### config.mk
export PLATFORM = ihp-sg13g2
export DESIGN_NAME = addsub_mul_pipe
export DESIGN_NICKNAME = d
export VERILOG_FILES = /design/src/rtl/addsub_mul_pipe.sv
export SDC_FILE = /design/constraint.sdc
export NUM_CORES = 1
export LEC_CHECK = 0
export ABC_AREA = 1
export BUFFER_PORTS_ARGS = -buffer_cell sg13g2_buf_4
export CAP_MARGIN = 10
export CORE_UTILIZATION = 62
export DETAILED_ROUTE_END_ITERATION = 10
export GPL_ROUTABILITY_DRIVEN = 0
export PLACE_DENSITY = 0.93
export RECOVER_POWER = 50
export SLEW_MARGIN = 20
export SYNTH_ARGS = -nofsm -noshare
export SYNTH_HDL_FRONTEND = slang
export SYNTH_SLANG_ARGS = --single-unit
### constraint.sdc
create_clock -name clk -period 2.82 [get_ports clk]
set_input_delay 0.282 -clock clk [delete_from_list [all_inputs] [get_ports clk]]
set_output_delay 0.282 -clock clk [all_outputs]
set_load 0.01 [all_outputs]
### src/rtl/addsub_mul_pipe.sv
// (a +/- b) * c in a 2-stage valid/ready pipeline; optional gated data clocks via ADDSUB_MUL_ICG_EN.
// Latency: accept in cycle N -> result valid in cycle N+2; one beat per cycle when unstalled.
// Backpressure: out_ready low freezes stage 2, then stage 1; in_ready drops only when both are full.
module addsub_mul_pipe #(
   parameter int WIDTH = 8,
   parameter int CNT_W = 16
) (
   input  logic                 clk,
   input  logic                 rst,
   input  logic                 in_valid,
   output logic                 in_ready,
   input  logic [WIDTH-1:0]     a,
   input  logic [WIDTH-1:0]     b,
   input  logic [WIDTH-1:0]     c,
   input  logic                 s,
   output logic                 out_valid,
   input  logic                 out_ready,
   output logic [2*WIDTH-1:0]   d,
   output logic [CNT_W-1:0]     op_count,
   output logic                 busy
);

   localparam int RW = 2 * WIDTH;

   logic              s1_valid_q, s1_valid_d;
   logic              s2_valid_q, s2_valid_d;
   logic [RW-1:0]     sum_q, sum_d;
   logic [WIDTH-1:0]  c_q, c_d;
   logic [RW-1:0]     d_q, d_d;
   logic [CNT_W-1:0]  op_count_q, op_count_d;

   logic              accept;
   logic              s2_adv;
   logic              consume;
   logic [RW-1:0]     a_ext;
   logic [RW-1:0]     b_ext;
   logic [RW-1:0]     c_ext;

   always_comb begin
      s2_adv   = s1_valid_q & (~s2_valid_q | out_ready);
      in_ready = ~s1_valid_q | s2_adv;
      accept   = in_valid & in_ready;
      consume  = s2_valid_q & out_ready;

      s1_valid_d = s1_valid_q;
      if (accept)
         s1_valid_d = 1'b1;
      else if (s2_adv)
         s1_valid_d = 1'b0;

      s2_valid_d = s2_valid_q;
      if (s2_adv)
         s2_valid_d = 1'b1;
      else if (consume)
         s2_valid_d = 1'b0;

      op_count_d = op_count_q;
      if (consume)
         op_count_d = op_count_q + 1'b1;

      // Zero-extend before the subtract so a < b wraps modulo 2^RW.
      a_ext = {{WIDTH{1'b0}}, a};
      b_ext = {{WIDTH{1'b0}}, b};
      c_ext = {{WIDTH{1'b0}}, c_q};
      sum_d = s ? (a_ext + b_ext) : (a_ext - b_ext);
      c_d   = c;
      d_d   = sum_q * c_ext;
   end

   always_ff @(posedge clk or posedge rst) begin
      if (rst) begin
         s1_valid_q <= 1'b0;
         s2_valid_q <= 1'b0;
         op_count_q <= '0;
      end else begin
         s1_valid_q <= s1_valid_d;
         s2_valid_q <= s2_valid_d;
         op_count_q <= op_count_d;
      end
   end

`ifdef ADDSUB_MUL_ICG_EN
   logic en1_lat, en2_lat;
   logic gclk1, gclk2;

   // Enables are captured while clk is low so the gated clock cannot glitch high.
   always_latch begin
      if (!clk) begin
         en1_lat <= accept;
         en2_lat <= s2_adv;
      end
   end

   assign gclk1 = clk & en1_lat;
   assign gclk2 = clk & en2_lat;

   always_ff @(posedge gclk1 or posedge rst) begin
      if (rst) begin
         sum_q <= '0;
         c_q   <= '0;
      end else begin
         sum_q <= sum_d;
         c_q   <= c_d;
      end
   end

   always_ff @(posedge gclk2 or posedge rst) begin
      if (rst)
         d_q <= '0;
      else
         d_q <= d_d;
   end
`else
   always_ff @(posedge clk or posedge rst) begin
      if (rst) begin
         sum_q <= '0;
         c_q   <= '0;
      end else if (accept) begin
         sum_q <= sum_d;
         c_q   <= c_d;
      end
   end

   always_ff @(posedge clk or posedge rst) begin
      if (rst)
         d_q <= '0;
      else if (s2_adv)
         d_q <= d_d;
   end
`endif

   assign out_valid = s2_valid_q;
   assign d         = d_q;
   assign op_count  = op_count_q;
   assign busy      = s1_valid_q | s2_valid_q;

endmodule

==> results of run 1 <==
-- critical path, delay by kind of cell (launching register included) --
family,cells,cell delay [ps]
DFF,1,230
xor gates and xnor gates,5,770
and+or+nand+nor,16,1070
AOI/OAI and AO/OA,2,200
buffers and inverters,2,240
-- path summary, 6_finish.rpt --
kind | start | endpoint | slack (ps) | cells past startpoint
hold reg to reg | op_count[8] | op_count[8] | 290 | 1
hold / removal | out_ready | out_valid | 220 | 2
setup / recovery | c_q[3] | d[15] | 210 | 25
min in group asynchronous | rst | op_count[13] | 460 | 2
max in group asynchronous | rst | c_q[7] | 1750 | 4
setup reg to reg | c_q[3] | d[15] | 210 | 25
-- final cells by class --
cell class                      count  area share (%)
Inverter                          101           5.098
Clock buffer                        9           1.211
Timing Repair Buffer              106           10.95
Clock inverter                      4          0.2019
Sequential cell                    52           23.77
Multi-Input combinational cell    639           58.77
-- what timing repair did --
action / CTS / global route
setup buffers: 0 / 10
resized for setup: 0 / 19
setup endpoints to repair: 0 / 3
hold endpoints to repair: 0 / 0
hold buffers: 0 / 0
-- flip-flops by register name, summed over array words and instances (netlist names) --
name and cells:
c_q 8, op_count 16, out_valid 1, sum_q 10, s1_valid_q 1, d 16
-- through the flow --
stage | setup WS (ps) | cell area [um2] | hold WS, ps | cells | utilization (%)
final | 214.4 | 10780 | 216.5 | 911 | 71.17
after global routing | -24.07 | 10780 | 188.4 | 911 | 71.17
after CTS | 136.4 | 10730 | 205.7 | 901 | 70.80
after detailed placement | 132.0 | 10580 | 283.1 | 888 | 69.79
after global placement | 286.9 | 10580 | 271.7 | 888 | 69.79
after floorplan | 483.9 | 9845 | 284.1 | 820 | -
-- placed cells by master (no fill, tap or decap) --
cell,netlist,final
dfrbpq_2,0,9
dlygate4sd2_1,0,22
nand4_1,1,1
o21ai_1,27,27
nand2_2,27,29
or2_1,2,2
nor2_2,1,1
xnor2_1,83,83
xor2_1,58,58
a21o_1,11,11
nand2b_1,12,12
nor2_1,73,73
nand2_1,161,159
nand3b_1,4,4
mux2_1,6,6
a21oi_2,3,4
dfrbpq_1,52,43
buf_1,10,46
buf_4,5,40
inv_1,101,105
buf_2,5,6
nor2b_1,19,19
nor3_1,4,4
nand3_1,57,57
and2_1,8,8
buf_8,6,1
a22oi_1,4,4
a21oi_1,78,77
-- layer usage --
metal	part of all wire, %	global-route usage, %	vias to the layer above
Metal5	0	0	-
Metal2	58	24.17	2158
Metal4	4.2	0.2795	0
Metal3	38	12.27	122
Metal1	-	-	2780
-- cell families (layout without fill, tap and decap cells) --
group	after synthesis	after routing	synth area share, %
buffers and inverters	129	220	9.879
AND/OR/NAND/NOR	369	369	30.37
flip-flops	52	52	25.88
multiplexers	6	6	1.106
AO/OA/AOI/OAI	123	123	11.98
XOR/XNOR	141	141	20.79
==> metrics.cfg, run 1 <==
[synth]
synth_area_mm2=0.009845
syn_inst=820
synthTopCellsByCount=161 x nand2_1, 101 x inv_1, 83 x xnor2_1
synthTopCellsByArea=dfrbpq_1 26%, xnor2_1 12%, nand2_1 12%
synth_fp_nets=849
yosysUniqueCellTypes=27
synth-seq-cells=52
avgSynthCellArea_um2=12.01
ys_warn_count=1
yosysTopAreaCell=dfrbpq_1
ys_seq_area_share_pct=25.88
yosysMostFrequentCell=nand2_1
ys.flop_type=dfrbpq_1
synth_top_area_share_pct=25.88

[worst_setup_path]
worst_setup_path_end_kind=flop
slowest_stage=dfrbpq_2
cp.arrival_ps=2730
max_stage_delay_ps=230
critPathMostFrequentCell=nand2_2
cp-start-kind=flop
critPathMaxFanout=6
required_ps=2950
path_class=flop to flop

[clock_network]
h-tree-depth=3
clk_path_buf_depth=2
clk_pin_slew_ps=60
cts_buffers=9
ctsRootBufferMaster=buf_4
cts_tree=built
clk_latency_ps=240
cts_sinks=52

[cells_and_area]
drive_above_1_share_pct=9.879
multiInputGateArea_mm2=0.006338
antenna_cells=0
seq_area_mm2=0.002564
area_growth_pct=9.547
fillerInstances=765
fin_nets=938

[placement]
placement.io_buffers=63
dp_hpwl_um=13780

[detailed_routing]
route.detailed.drc=0
first_pass_iters=4
drt-initial-drc-count=311
wl_per_cell_um=18.49
wl_um=16840
drt-metal2-wl_um=9724
via_per_inst=5.554
metal3_length_um=6411
num_vias=5060
dr_wl_metal4_um=706
ant_nets=0

[sta]
skew_ps=10.73
min_period_ps=2606
fmax_mhz=383.8
drv_fanout=0
fin_crit_sh_pct=92.40
tightest_slew_ps=309.3
drv_slew=0
slew_headroom_pct=87.66
setup_violations=0
setup_tns_ps=0
finalHoldViolations=0

[floorplan]
pin_count=64
dieHeight_um=161.0
start_util_pct=64.97
core-area_mm2=0.01515
die_w_um=161.0
dieArea_mm2=0.02592
taps=0
row_count=32

[global_route]
antenna_found_initial=0
grt_pass1_wl_um=27810
grt_usage_pct=8.814
grt_max_degree=9
overflow=0
grt_pass1_vias=4870

[worst_hold_path]
hp-class=input pin to flop

[run_status]
run_status=complete, no violations

[job]
maxCapViolations=0

Power of run 1 is not shown: default switching activity piles up to over one toggle a cycle in this logic, so the estimate is an artifact.
==> run 2, diff against run 1 <==
Settings changed: CTS_BUF_LIST set to sg13g2_buf_8.
==> run 2 against run 1 <==
Against the previous run: setup slack worse by 66 ps; die area unchanged; fmax shrank 2.5%; global-route usage increased by 0.13 points; routed wire length grew 1.4%; count of clock-buffer cells in the layout unchanged; flip-flop and latch count unchanged; final cell count grew 0.22%; critical path depth up 2; first-iteration DRC count is 13% lower; hold slack gained 65 ps.
==> metrics.cfg, run 2 (synthesis results as in run 1) <==
[run_status]
run_status=complete, no violations  ; unchanged

[job]
maxCapViolations=0  ; unchanged

[floorplan]
taps=0  ; unchanged
die_w_um=161.0  ; unchanged
pin_count=64  ; unchanged
core-area_mm2=0.01515  ; unchanged
start_util_pct=64.97  ; unchanged
dieHeight_um=161.0  ; unchanged
row_count=32  ; unchanged
dieArea_mm2=0.02592  ; unchanged

[worst_setup_path]
max_stage_delay_ps=220  ; was 230 ps
critPathMostFrequentCell=nand2_2  ; unchanged
crit_buf_inv=2  ; unchanged
required_ps=2880  ; was 2950 ps
path_delay_family=simple AND/OR/NAND/NOR gates  ; unchanged
slowest_stage=dfrbpq_2  ; unchanged
worst_setup_path_end_kind=flop  ; unchanged
cp-start-kind=flop  ; unchanged
path_class=flop to flop  ; unchanged
critPathMaxFanout=6  ; unchanged
cp.arrival_ps=2740  ; was 2730 ps
r2r_slack_ps=150  ; was 210 ps

[clock_network]
cts_sinks=52  ; unchanged
clk_latency_ps=180  ; was 240 ps
clk_path_buf_depth=2  ; unchanged
h-tree-depth=3  ; unchanged
ctsRootBufferMaster=buf_8  ; was buf_4
cts_tree=built  ; unchanged
clk_pin_slew_ps=40  ; was 60 ps
cts_buffers=9  ; unchanged

[cells_and_area]
fin_nets=940  ; was 938
seq_area_mm2=0.002566  ; was 0.002564 mm2
area_growth_pct=10.41  ; was 9.547%
multiInputGateArea_mm2=0.006343  ; was 0.006338 mm2
layout_commonest_cell=nand2_1  ; unchanged
fin_util_pct=71.73  ; was 71.17%
fillerInstances=745  ; was 765
stdcell_count=913  ; was 911
drive_above_1_share_pct=9.748  ; was 9.879%
antenna_cells=0  ; unchanged
layout_common_cells=159 x nand2_1, 105 x inv_1, 83 x xnor2_1  ; unchanged

[sta]
finalHoldViolations=0  ; unchanged
fmax_mhz=374.4  ; was 383.8 MHz
min_period_ps=2671  ; was 2606 ps
slew_headroom_pct=87.56  ; was 87.66%
drv_slew=0  ; unchanged
tightest_slew_ps=311.9  ; was 309.3 ps
setup_violations=0  ; unchanged
fin_crit_sh_pct=94.72  ; was 92.40%
skew_ps=6.436  ; was 10.73 ps
drv_fanout=0  ; unchanged

[detailed_routing]
wl_per_cell_um=18.70  ; was 18.49 um
first_pass_iters=4  ; unchanged
route.detailed.drc=0  ; unchanged
ant_nets=0  ; unchanged
wl_um=17080  ; was 16,840 um
num_vias=5100  ; was 5,060
drt-initial-drc-count=271  ; was 311
via_per_inst=5.586  ; was 5.554

[global_route]
grt_pass1_wl_um=28230  ; was 27,810 um
overflow=0  ; unchanged
grt_max_degree=9  ; unchanged
antenna_found_initial=0  ; unchanged
grt_usage_pct=8.943  ; was 8.814%
grt_pass1_vias=4890  ; was 4,870

[placement]
dp_hpwl_um=13780  ; unchanged
dp.cells=888  ; unchanged
placement.io_buffers=63  ; unchanged

[worst_hold_path]
hp-class=input pin to flop  ; unchanged

-- run 2: cell count changes in the layout (fill, tap and decap cells not counted), sizes merged --
cell | previous run | this run
dlygate4sd2 | 22 | 23
buf | 93 | 94
-- run 2: layer usage --
layer	vias up	global-route usage [%]	wire length (um)
Metal1	2782	-	-
Metal2	2200	24.79	10020
Metal3	116	12.41	6416
Metal4	2	0.06987	603
Metal5	-	0	38
-- run 2: cell type report --
type	instances	area share, %
flip-flops and latches	52	23.60
clock buffers	9	1.953
multi-input cells	639	58.35
clock inverters	4	0.2003
repair buffers	108	10.83
inverters	101	5.058
-- run 2: path summary, 6_finish.rpt --
path	start	depth (start not counted)	to
max	c_q[3]	27	d[15]
min	out_ready	2	out_valid
max reg2reg	c_q[3]	27	d[15]
min reg2reg	op_count[8]	1	op_count[8]
max in group asynchronous	rst	4	c_q[7]
min in group asynchronous	rst	2	op_count[13]
-- run 2: repair_timing --
action,in CTS,in global routing
endpoints found under the setup margin,0,3
setup buffers,0,12
gates resized for setup,0,21
hold endpoints to repair,0,0
hold buffers,0,0
-- run 2: through the flow --
stage	setup slack, ps	setup TNS [ps]	instance area (um2)	hold WS, ps
2_1_floorplan	483.9	0	9845	284.1
5_1_grt	-40.60	-56.86	10870	267.1
6_report	148.8	0	10870	281.5
3_5_place_dp	132.0	0	10580	283.1
3_3_place_gp	286.9	0	10580	271.7
4_1_cts	78.17	0	10810	274.2
Power of run 2 is left out for the same reason.
==> run 3, diff against run 2 <==
Settings changed: CORE_UTILIZATION 62 to 40, PLACE_DENSITY 0.93 to 0.67, TNS_END_PERCENT set to 100.
==> run 3 against run 2 <==
Against the previous run: count of clock-buffer cells in the layout stayed put; hold slack worse by 3.2 ps; flip-flop and latch count stayed put; non-clock buffer count is 1 lower; cell area is 0.22% lower; global-route usage is 2.6 points lower; core utilization is 27 points lower; final cell count is 0.11% lower; sequential share of layout area is 0.051 points higher; setup slack better by 150 ps; fmax is 5.9% higher; largest cell class unchanged.
==> metrics.cfg, run 3 (synthesis results as in run 1) <==
[cells_and_area]
seq_area_mm2=0.002566  ; unchanged
area_growth_pct=10.17  ; was 10.41%
fin_nets=939  ; was 940
antenna_cells=0  ; unchanged
layout_commonest_cell=nand2_1  ; unchanged
layout_common_cells=158 x nand2_1, 105 x inv_1, 83 x xnor2_1  ; was 159 x nand2_1, 105 x inv_1, 83 x xnor2_1
drive_above_1_share_pct=9.320  ; was 9.748%
finalInstanceArea_mm2=0.01085  ; was 0.01087 mm2
fillerInstances=1564  ; was 745
stdcell_count=912  ; was 913
multiInputGateArea_mm2=0.006336  ; was 0.006343 mm2

[sta]
drv_slew=0  ; unchanged
tightest_slew_ps=298.4  ; was 311.9 ps
fin_crit_sh_pct=89.47  ; was 94.72%
drv_fanout=0  ; unchanged
setup_slack_ps=296.9  ; was 148.8 ps
skew_ps=5.840  ; was 6.436 ps
finalHoldViolations=0  ; unchanged
timing.hold.ws_ps=278.3  ; was 281.5 ps
setup_violations=0  ; unchanged
slew_headroom_pct=88.10  ; was 87.56%
min_period_ps=2523  ; was 2671 ps
fmax_mhz=396.3  ; was 374.4 MHz

[placement]
place_ws_ps=198.8  ; was 132.0 ps
dp_hpwl_um=14170  ; was 13,780 um
placement.io_buffers=63  ; unchanged
placed_cell_area_mm2=0.01059  ; was 0.01058 mm2
dp.cells=890  ; was 888

[worst_setup_path]
cp-start-kind=flop  ; unchanged
path_class=flop to flop  ; unchanged
critPathMaxFanout=6  ; unchanged
required_ps=2890  ; was 2880 ps
cp-startpoint=sum_q[1]  ; was c_q[3]
max_stage_delay_ps=220  ; about the same
worst_setup_path_end_kind=flop  ; unchanged
critPathMostFrequentCell=nand2_2  ; unchanged
worstReg2RegStart=sum_q[1]  ; was c_q[3]
cp.arrival_ps=2590  ; was 2740 ps
slowest_stage=dfrbpq_2  ; unchanged

[run_status]
run_status=complete, no violations  ; unchanged

[detailed_routing]
via_per_inst=5.384  ; was 5.586
wl_per_cell_um=18.69  ; was 18.70 um
first_pass_iters=4  ; unchanged
wl_um=17050  ; was 17,080 um
route.detailed.drc=0  ; unchanged
ant_nets=0  ; unchanged
num_vias=4910  ; was 5,100
drt-initial-drc-count=214  ; was 271

[clock_network]
cts_buffers=9  ; unchanged
ctsHoldBuffers=0  ; unchanged
clk_path_buf_depth=2  ; unchanged
h-tree-depth=3  ; unchanged
cts_tree=built  ; unchanged
clk_latency_ps=180  ; about the same
cts_sinks=52  ; unchanged
ctsRootBufferMaster=buf_8  ; unchanged
clk_pin_slew_ps=40  ; about the same

[global_route]
grt_pass1_wl_um=28350  ; was 28,230 um
grt_usage_pct=6.348  ; was 8.943%
grt_max_degree=9  ; unchanged
overflow=0  ; unchanged
antenna_found_initial=0  ; unchanged
grt_pass1_vias=4983  ; was 4,890

[floorplan]
die_w_um=191.9  ; was 161.0 um
pin_count=64  ; unchanged
dieHeight_um=191.9  ; was 161.0 um
start_util_pct=40.60  ; was 64.97%
core-area_mm2=0.02425  ; was 0.01515 mm2
dieArea_mm2=0.03682  ; was 0.02592 mm2
row_count=41  ; was 32
taps=0  ; unchanged

[job]
maxCapViolations=0  ; unchanged

[worst_hold_path]
hp-class=input pin to flop  ; unchanged
hold_start=out_ready  ; unchanged

==> run 3: cell types whose count changed in the layout (fill, tap and decap cells not counted), sizes merged <==
cell / delta
buf: -2
dlygate4sd2: +1
==> run 3: worst max-delay path, delay by kind of cell, from the launching register on <==
kind | cells | cell delay (ps)
AND/OR/NAND/NOR | 29 | 1830
XOR/XNOR | 2 | 250
flip-flops | 1 | 220
buffers and inverters | 1 | 130
==> run 3: layer usage <==
| metal | wire (um) | global-route usage, % | vias to the layer above |
|---|---|---|---|
| Metal5 | 0 | 0 | - |
| Metal4 | 254 | 0 | 0 |
| Metal3 | 7239 | 10.25 | 45 |
| Metal2 | 9552 | 15.68 | 2088 |
| Metal1 | - | - | 2777 |
==> run 3: worst paths after layout <==
check	depth (start not counted)	end	slack (ps)
hold / removal	2	out_valid	280
min in group asynchronous	2	d[3]	610
max in group asynchronous	5	d[10]	1490
hold reg to reg	1	op_count[15]	280
setup / recovery	32	d[15]	300
setup reg to reg	32	d[15]	300
==> run 3: area by class of cell <==
class	instances	share of cell area, %
clock buffer	9	1.957
clock inverter	4	0.2007
inverter	101	5.069
multi-input combinational	639	58.41
sequential	52	23.65
timing repair buffer	107	10.71
==> run 3: metrics by stage <==
| stage | setup TNS, ps | util, % |
|---|---|---|
| after global placement | 0 | 43.69 |
| after CTS | 0 | 44.65 |
| after floorplan | 0 | - |
| after global routing | -9.962 | 44.73 |
| final | 0 | 44.73 |
| after detailed placement | 0 | 43.69 |
==> run 3: timing repair <==
| action | 4_1_cts | 5_1_grt |
|---|---|---|
| setup endpoints to repair | 0 | 3 |
| resized for setup | 0 | 18 |
| setup buffers | 0 | 9 |
Power of run 3 is left out for the same reason.
